**src/rtl/sparse_pkg.sv**
```systemverilog
// sparse_pkg: shared types and helpers for the sparse event serializer.
//   scan_state_t - scanner FSM states (IDLE, SCAN)
//   beats_for    - number of link beats needed to carry a word
//   lowest_set   - index of the lowest set bit of a channel vector
// MAX_CH bounds the channel count that lowest_set can handle.
package sparse_pkg;

  localparam int MAX_CH = 256;

  typedef enum logic {
    IDLE = 1'b0,
    SCAN = 1'b1
  } scan_state_t;

  // Ceiling division: beats of link_w bits needed to cover word_w bits.
  function automatic int beats_for(input int word_w, input int link_w);
    return (word_w + link_w - 1) / link_w;
  endfunction

  // Returns the lowest set bit index, 0 for an all-zero vector.
  // Scans from the top so the last hit (the lowest index) wins.
  function automatic int lowest_set(input logic [MAX_CH-1:0] vec);
    int idx;
    idx = 0;
    for (int i = MAX_CH - 1; i >= 0; i--) begin
      if (vec[i]) idx = i;
    end
    return idx;
  endfunction

endpackage

```
**src/rtl/sparse_event_serializer_fifo.sv**
```systemverilog
// sparse_fifo: show-ahead synchronous FIFO for address words.
// Ports:
//   clk, rst        clock, asynchronous active-high reset
//   push, push_data write one word (caller never pushes when full unless popping)
//   pop, pop_data   pop_data shows the head word; pop advances it
//   full, empty     status flags
// Pointers carry one extra wrap bit so full and empty are distinguishable
// without a separate counter.
module sparse_fifo #(
  parameter int WIDTH = 6,
  parameter int DEPTH = 4
) (
  input  logic             clk,
  input  logic             rst,
  input  logic             push,
  input  logic [WIDTH-1:0] push_data,
  input  logic             pop,
  output logic [WIDTH-1:0] pop_data,
  output logic             full,
  output logic             empty
);

  localparam int PTR_W = $clog2(DEPTH);

  logic [WIDTH-1:0] mem [DEPTH];
  logic [PTR_W:0]   wr_ptr_reg;
  logic [PTR_W:0]   rd_ptr_reg;

  assign empty    = (wr_ptr_reg == rd_ptr_reg);
  assign full     = (wr_ptr_reg[PTR_W] != rd_ptr_reg[PTR_W]) &&
                    (wr_ptr_reg[PTR_W-1:0] == rd_ptr_reg[PTR_W-1:0]);
  assign pop_data = mem[rd_ptr_reg[PTR_W-1:0]];

  // Storage has no reset so it can map onto distributed/block RAM.
  always_ff @(posedge clk) begin
    if (push) mem[wr_ptr_reg[PTR_W-1:0]] <= push_data;
  end

  always_ff @(posedge clk or posedge rst) begin
    if (rst) begin
      wr_ptr_reg <= '0;
      rd_ptr_reg <= '0;
    end else begin
      if (push) wr_ptr_reg <= wr_ptr_reg + 1'b1;
      if (pop)  rd_ptr_reg <= rd_ptr_reg + 1'b1;
    end
  end

endmodule

```
**src/rtl/sparse_event_serializer.sv**
```systemverilog
// sparse_event_serializer: scans an N_CH-bit event frame for active
// channels (ascending index), queues one {last, addr} word per event in a
// FIFO, and streams each word over a LINK_W-bit valid/ready link, LSB beat
// first.
// Ports:
//   clk, rst             clock, asynchronous active-high reset
//   in_events, in_valid  event frame and its valid
//   in_ready             scanner idle, frame can be taken
//   out_data, out_valid  current link beat
//   out_ready            downstream accepts the beat
//   busy                 scan active, words queued, or a word in flight
// Build option: define SPARSE_SER_EMPTY_FRAME_EN to emit a {1, NULL_ADDR}
// word for an all-zero frame so the frame boundary is still visible.
module sparse_event_serializer
  import sparse_pkg::*;
#(
  parameter int N_CH   = 16,
  parameter int LINK_W = 4,
  parameter int DEPTH  = 4
) (
  input  logic              clk,
  input  logic              rst,
  input  logic [N_CH-1:0]   in_events,
  input  logic              in_valid,
  output logic              in_ready,
  output logic [LINK_W-1:0] out_data,
  output logic              out_valid,
  input  logic              out_ready,
  output logic              busy
);

  localparam int ADDR_W = $clog2(N_CH + 1);
  localparam int WORD_W = ADDR_W + 1;
  localparam int BEATS  = beats_for(WORD_W, LINK_W);
  localparam int PAD_W  = BEATS * LINK_W;
  localparam int BEAT_W = (BEATS > 1) ? $clog2(BEATS) : 1;
  localparam logic [ADDR_W-1:0] NULL_ADDR = '1;
  localparam logic [BEAT_W-1:0] LAST_BEAT = BEAT_W'(BEATS - 1);

  // ---------------- scanner ----------------
  scan_state_t       state_reg, state_next;
  logic [N_CH-1:0]   pending_reg, pending_next;
  logic [ADDR_W-1:0] lowest_idx;
  logic              last_one;
  logic              push;
  logic [WORD_W-1:0] push_word;
  logic              fifo_full, fifo_empty;
  logic              pop;
  logic [WORD_W-1:0] pop_word;

  assign in_ready   = (state_reg == IDLE);
  assign lowest_idx = ADDR_W'(lowest_set(MAX_CH'(pending_reg)));
  // Only one bit set: clearing the lowest leaves nothing.
  assign last_one   = ((pending_reg & (pending_reg - N_CH'(1))) == '0);

  always_ff @(posedge clk or posedge rst) begin
    if (rst) begin
      state_reg   <= IDLE;
      pending_reg <= '0;
    end else begin
      state_reg   <= state_next;
      pending_reg <= pending_next;
    end
  end

  always_comb begin
    state_next   = state_reg;
    pending_next = pending_reg;
    push         = 1'b0;
    push_word    = '0;
    case (state_reg)
      IDLE: begin
        if (in_valid) begin
          pending_next = in_events;
`ifdef SPARSE_SER_EMPTY_FRAME_EN
          state_next = SCAN;
`else
          if (|in_events) state_next = SCAN;
`endif
        end
      end
      SCAN: begin
        // A full FIFO stalls the scan with pending_reg held.
        if (!fifo_full) begin
          push = 1'b1;
          if (pending_reg == '0) begin
            // Only reachable for an empty frame: delimiter word.
            push_word  = {1'b1, NULL_ADDR};
            state_next = IDLE;
          end else begin
            push_word    = {last_one, lowest_idx};
            pending_next = pending_reg & ~(N_CH'(1) << lowest_idx);
            if (last_one) state_next = IDLE;
          end
        end
      end
      default: state_next = IDLE;
    endcase
  end

  sparse_fifo #(
    .WIDTH(WORD_W),
    .DEPTH(DEPTH)
  ) u_fifo (
    .clk      (clk),
    .rst      (rst),
    .push     (push),
    .push_data(push_word),
    .pop      (pop),
    .pop_data (pop_word),
    .full     (fifo_full),
    .empty    (fifo_empty)
  );

  // ---------------- serializer ----------------
  logic [WORD_W-1:0] word_reg;
  logic              loaded_reg;
  logic [BEAT_W-1:0] beat_reg;
  logic [PAD_W-1:0]  padded;
  logic [LINK_W-1:0] beat_mux [BEATS];
  logic              beat_done;
  logic              word_done;

  assign beat_done = loaded_reg && out_ready;
  assign word_done = beat_done && (beat_reg == LAST_BEAT);
  // Load when idle, or in the same cycle the final beat leaves (no bubble).
  assign pop       = !fifo_empty && (!loaded_reg || word_done);

  assign padded = PAD_W'(word_reg);

  for (genvar gi = 0; gi < BEATS; gi++) begin : g_beat
    assign beat_mux[gi] = padded[gi*LINK_W +: LINK_W];
  end

  assign out_data  = beat_mux[beat_reg];
  assign out_valid = loaded_reg;
  assign busy      = (state_reg == SCAN) || !fifo_empty || loaded_reg;

  always_ff @(posedge clk or posedge rst) begin
    if (rst) begin
      word_reg   <= '0;
      loaded_reg <= 1'b0;
      beat_reg   <= '0;
    end else if (pop) begin
      word_reg   <= pop_word;
      loaded_reg <= 1'b1;
      beat_reg   <= '0;
    end else if (word_done) begin
      loaded_reg <= 1'b0;
      beat_reg   <= '0;
    end else if (beat_done) begin
      beat_reg <= beat_reg + 1'b1;
    end
  end

endmodule

```
**config.mk**
```make
export PLATFORM = ihp-sg13g2
export DESIGN_NAME = sparse_event_serializer
export DESIGN_NICKNAME = d
export VERILOG_FILES = /design/src/rtl/sparse_pkg.sv /design/src/rtl/sparse_event_serializer_fifo.sv /design/src/rtl/sparse_event_serializer.sv
export SDC_FILE = /design/constraint.sdc
export NUM_CORES = 1
export LEC_CHECK = 0
export ABC_AREA = 1
export BUFFER_PORTS_ARGS = -buffer_cell sg13g2_buf_2
export CORE_ASPECT_RATIO = 0.9
export CORE_UTILIZATION = 55
export CTS_CLUSTER_SIZE = 4
export DETAILED_ROUTE_END_ITERATION = 8
export PLACE_DENSITY = 0.85
export SETUP_SLACK_MARGIN = 0.02
export SLEW_MARGIN = 5
export SYNTH_ARGS = -nofsm -noshare
export SYNTH_HDL_FRONTEND = slang
export SYNTH_HIERARCHICAL = 1
export SYNTH_SLANG_ARGS = --single-unit
export TNS_END_PERCENT = 100
```
**constraint.sdc**
```tcl
create_clock -name clk -period 2.1 [get_ports clk]
set_input_delay 0.42 -clock clk [delete_from_list [all_inputs] [get_ports clk]]
set_output_delay 0.42 -clock clk [all_outputs]
set_load 0.01 [all_outputs]
```
==> reports/metrics.cfg, run 1 <==
[status]
status=finished clean

[layout]
diodes=0
nNetsFinal=521
drive_gt1_share_pct=16.0
fin_cells=500
largest_reg_flops=24
fin_area_um2=6580
syn2layout_area_growth_pct=8.52
utilization_pct=63.1

[detailed_routing]
drc=0
vias=2918
ant_nets=0
drt-vias-per-instance=5.84
routed_wl_um=10800
drt_iter0_drc=218
firstDrtPassIters=4
post_drt_wl_per_cell_um=21.7

[clocking]
cts.sinks=55
cts_buffers=9
clockRootBuffer=buf_4
clock_path_buffers=2
worstSkewPairLatency_ps=230
htreeDepth=3
cts_hold_buffers=0
cts_tree=done
clk_pin_slew_ps=50

[global_routing]
grt_pass1_wl_um=17700
use_metal3_pct=13.2
busiest_layer=Metal2
metal2_usage_pct=18.7
grt_pass1_vias=3033
antenna_found_initial=0
gr-total-overflow=0
grt_start_max_net_pins=9
grt_use_metal4_pct=0
grt_usage_pct=7.79

[floorplanning]
die_x_um=146
rows=25
core_area_um2=10400
die_h_um=135
start_util_pct=58.2
nWellTaps=0
dieArea_um2=19600
ios=27

[worst_setup_path]
critPathCaptureType=flip-flop
critPathRequiredTime_ps=2210
path_class=flip-flop to flip-flop
cp-start-kind=flip-flop
cp.arrival_ps=2040
cp_max_fo=4

[sta]
fin_crit_ps=1930
hold_viol_final=0
period_share_pct=92.1
finalSetupTns_ps=0
skew_ps=5.19
drv_fanout=0
tightestPinTransition_ps=466
finalSetupViolCount=0
slew_violations=0
grt_setup_unrepaired=false
max_slew_margin_pct=81.4
fmax_ghz=0.517

[logic_synthesis]
yosys_warnings=4
synthFlopType=dfrbpq_1
seq_area_frac_synth_pct=44.4
syn_inst=433
synth-seq-cells=55
synth_cell_types=31
syn_area_um2=6070
synth_area_per_cell_um2=14.0

[worst_hold_path]
min_path_type=flip-flop to flip-flop

[placement]
portBuffers=26
gp_routability_congestion=0.494
dp_hpwl_um=8740
placed_cell_area_um2=6420
post-place-cells=487

[job]
max_cap_violations=0

-- cell type report --
cell class | instances | area (um^2)
multi-input combinational | 313 | 2870
sequential | 55 | 2690
fill | 555 | 3850
timing repair buffer | 45 | 376
inverter | 53 | 332
tie | 24 | 174
clock buffer | 9 | 131
clock inverter | 1 | 5.44
-- timing repair --
item / in CTS / in global routing
resized for setup: 0 / 3
setup buffers: 0 / 3
setup endpoints to repair: 0 / 4
-- kinds of logic (layout without fill, tap and decap cells) --
kind of cell           after synthesis  in the layout  synth area share [%]
AO/OA/AOI/OAI                       57             57                  9.63
XOR/XNOR                             7              7                  1.67
buffers and inverters               64            108                  8.25
flip-flops                          55             55                  44.4
multiplexers                         8              8                  2.39
other                                1             24                 0.120
AND/OR/NAND/NOR                    241            241                  33.5
-- per-stage QoR --
stage | setup slack, ps | hold WS (ps)
final | 167 | 295
after global routing | 32.5 | 310
after CTS | 144 | 299
after detailed placement | 194 | 283
after global placement | 228 | 277
after floorplan | 526 | 266
-- worst paths after layout --
check / start / end / slack [ps] / cells after the start
worst min-delay path: u_fifo/mem[3][1] / u_fifo/mem[3][1] / 300 / 2
max in group asynchronous: rst / pending_reg[5] / 1290 / 3
min in group asynchronous: rst / beat_reg / 510 / 2
worst max register to register: pending_reg[14] / u_fifo/mem[2][5] / 170 / 16
worst max-delay path: pending_reg[14] / u_fifo/mem[2][5] / 170 / 16
worst min register to register: u_fifo/mem[3][1] / u_fifo/mem[3][1] / 300 / 2
-- metal layers --
layer | part of all wire (%) | wire (um)
Metal5 | 0.62 | 67
Metal4 | 4.1 | 441
Metal3 | 47 | 5100
Metal2 | 48 | 5230
-- Yosys cell counts (5+ instances only) --
cell type,number,area [um^2]
nand2_2,13,142
o21ai_1,29,263
nor2_2,10,109
mux2_1,8,145
a21o_1,8,102
nand2b_1,6,54.4
dfrbpq_1,55,2690
inv_1,44,240
nand4_1,14,152
nor2b_1,21,191
a21oi_2,7,102
buf_1,5,36.3
nand3_1,24,218
nor2_1,19,138
nand2_1,123,893
a21oi_1,13,118
-- critical path: stages (launching register included) --
cell and delay (ps):
dfrbpq_1 230, nor2_1 70, o21ai_1 100, nand3_1 110, nand3_1 70, nand3_1 100
a21oi_2 130, nand3_1 170, nor2_2 120, nand2_2 70, nand2_2 50, nand3b_1 120
nor3_1 100, nand2_1 80, nor2_2 100, nand4_1 130, nand2_1 50
-- cells in the final DEF, fill, tap and decap left out, types with 6 or more instances in the layout --
cell and n:
a21o_1 8, a21oi_1 13, a21oi_2 7, buf_1 18
buf_2 27, buf_4 9, dfrbpq_1 55, inv_1 44
mux2_1 8, nand2_1 123, nand2_2 13, nand2b_1 6
nand3_1 24, nand4_1 14, nor2_1 19, nor2_2 10
nor2b_1 21, o21ai_1 29, tiehi 24
Power of run 1 is left out: the tool's default activity adds up to more than one toggle a clock period on the data nets, which glitch-free logic cannot reach.
==> run 2: changes to the inputs <==
--- a/config.mk
+++ b/config.mk
@@ -7,11 +7,13 @@
 export LEC_CHECK = 0
 export ABC_AREA = 1
 export BUFFER_PORTS_ARGS = -buffer_cell sg13g2_buf_2
+export CELL_PAD_IN_SITES_DETAIL_PLACEMENT = 2
+export CELL_PAD_IN_SITES_GLOBAL_PLACEMENT = 2
 export CORE_ASPECT_RATIO = 0.9
-export CORE_UTILIZATION = 55
+export CORE_UTILIZATION = 39
 export CTS_CLUSTER_SIZE = 4
 export DETAILED_ROUTE_END_ITERATION = 8
-export PLACE_DENSITY = 0.85
+export PLACE_DENSITY = 0.91
 export SETUP_SLACK_MARGIN = 0.02
 export SLEW_MARGIN = 5
 export SYNTH_ARGS = -nofsm -noshare
==> run 2 against run 1 <==
  * The flow now finishes with violations (negative setup slack)
  * First-iteration DRC count shrank 19%
  * Count of clock-buffer cells in the layout unchanged
  * Sequential cell count stayed put
  * Cell count is 3.0% higher
  * Critical path depth rose by 8
  * Global-route usage shrank 0.41 points
==> reports/metrics.cfg, run 2 (same netlist as run 1, synthesis figures left out) <==
[status]
status=finished, violations left
violations=negative setup slack

[clocking]
clockRootBuffer=buf_4
cts.sinks=55
clk_pin_slew_ps=50
htreeDepth=3
cts_hold_buffers=0
cts_buffers=9
clock_path_buffers=2
cts_tree=done
worstSkewPairLatency_ps=240

[global_routing]
grt_usage_pct=7.38
grt_start_max_net_pins=9
antenna_found_initial=0
grt_pass1_vias=3336
grt_pass1_wl_um=21500
gr-total-overflow=0

[detailed_routing]
drt-vias-per-instance=6.03
drc=0
vias=3104
post_drt_wl_per_cell_um=28.2
routed_wl_um=14500
drt_iter0_drc=177
firstDrtPassIters=4
ant_nets=0

[worst_setup_path]
cp.arrival_ps=2240
path_class=flip-flop to flip-flop
cp_max_fo=3
critPathCaptureType=flip-flop
cp-start-kind=flip-flop
critPathRequiredTime_ps=2220

[layout]
syn2layout_area_growth_pct=10.9
nNetsFinal=536
fin_area_um2=6730
nFillCells=1017
diodes=0
mostFrequentLayoutCell=nand2_1
fin_cells=515
drive_gt1_share_pct=17.5
final_cell_mix=nand2_1, dfrbpq_1, inv_1
largest_reg_flops=24

[sta]
hold_viol_final=0
fmax_ghz=0.473
drv_fanout=0
grt_setup_unrepaired=true
skew_ps=10.8
fin_crit_ps=2110
layout_setup_ws_ps=-12.9
finalSetupViolCount=2
finalSetupTns_ps=-22.9
tightestPinTransition_ps=356
max_slew_margin_pct=85.8
slew_violations=0
period_share_pct=101

[floorplanning]
ios=27
dieArea_um2=25500
die_x_um=166
die_h_um=153
start_util_pct=40.8
core_area_um2=14900
rows=30
nWellTaps=0

[worst_hold_path]
min_path_type=flip-flop to flip-flop

[placement]
placed_cell_area_um2=6420
post-place-cells=488
dp_hpwl_um=10700
dp_slack_ps=31.1
gp_routability_congestion=0.467
portBuffers=26

[job]
max_cap_violations=0

==> run 2: final cells by class <==
cell class / count / area (um^2) / area share [%]
Tie cell: 24 / 174 / 2.59
Multi-Input combinational cell: 313 / 2890 / 43.0
Clock buffer: 9 / 131 / 1.94
Sequential cell: 55 / 2700 / 40.2
Inverter: 53 / 334 / 4.96
Clock inverter: 1 / 5.44 / 0.0809
Timing Repair Buffer: 60 / 486 / 7.23
==> run 2: metal layers <==
layer / routed length [um] / share of wire (%) / track usage [%]
Metal5: 7 / 0.048 / 0
Metal4: 346 / 2.4 / 0
Metal3: 6480 / 45 / 12.3
Metal2: 7700 / 53 / 17.9
==> run 2: critical path: stages (launching register included) <==
cell,delay [ps]
dfrbpq_2,200
inv_2,40
nand2_2,50
nand2_1,40
nand2_1,60
nand2_1,60
nand2_2,60
nand2_1,60
nand2_2,70
nand2_1,40
nand2_1,50
nand2_1,40
nand2_1,60
nand2_2,50
nand3_1,160
buf_1,120
nor2_2,80
a21oi_2,90
nand3b_1,140
nor3_1,110
nand2_1,80
nor2_2,110
buf_2,130
nand2_2,50
nand2_1,40
==> run 2: final timing paths <==
check | slack [ps] | from | end | depth (start not counted)
min in group asynchronous | 550 | rst | u_fifo/wr_ptr_reg[0] | 2
max | -10 | pending_reg[14] | u_fifo/mem[1][5] | 24
max reg2reg | -10 | pending_reg[14] | u_fifo/mem[1][5] | 24
max in group asynchronous | 1190 | rst | pending_reg[9] | 3
min reg2reg | 290 | u_fifo/mem[0][0] | u_fifo/mem[0][0] | 2
min | 290 | u_fifo/mem[0][0] | u_fifo/mem[0][0] | 2
==> run 2: stage by stage <==
step / hold slack, ps / utilization [%]
6_report: 294 / 45.3
5_1_grt: 319 / 45.3
4_1_cts: 300 / 44.2
3_5_place_dp: 284 / 43.2
3_3_place_gp: 277 / 43.2
2_1_floorplan: 266 / -
==> run 2: repair_timing <==
action / CTS / global route
setup endpoints to repair: 1 / 4
pin swaps: 0 / 12
resized for setup: 1 / 11
setup buffers: 0 / 17
endpoints found under the hold margin: 0 / 0
Power of run 2 is left out for the same reason.
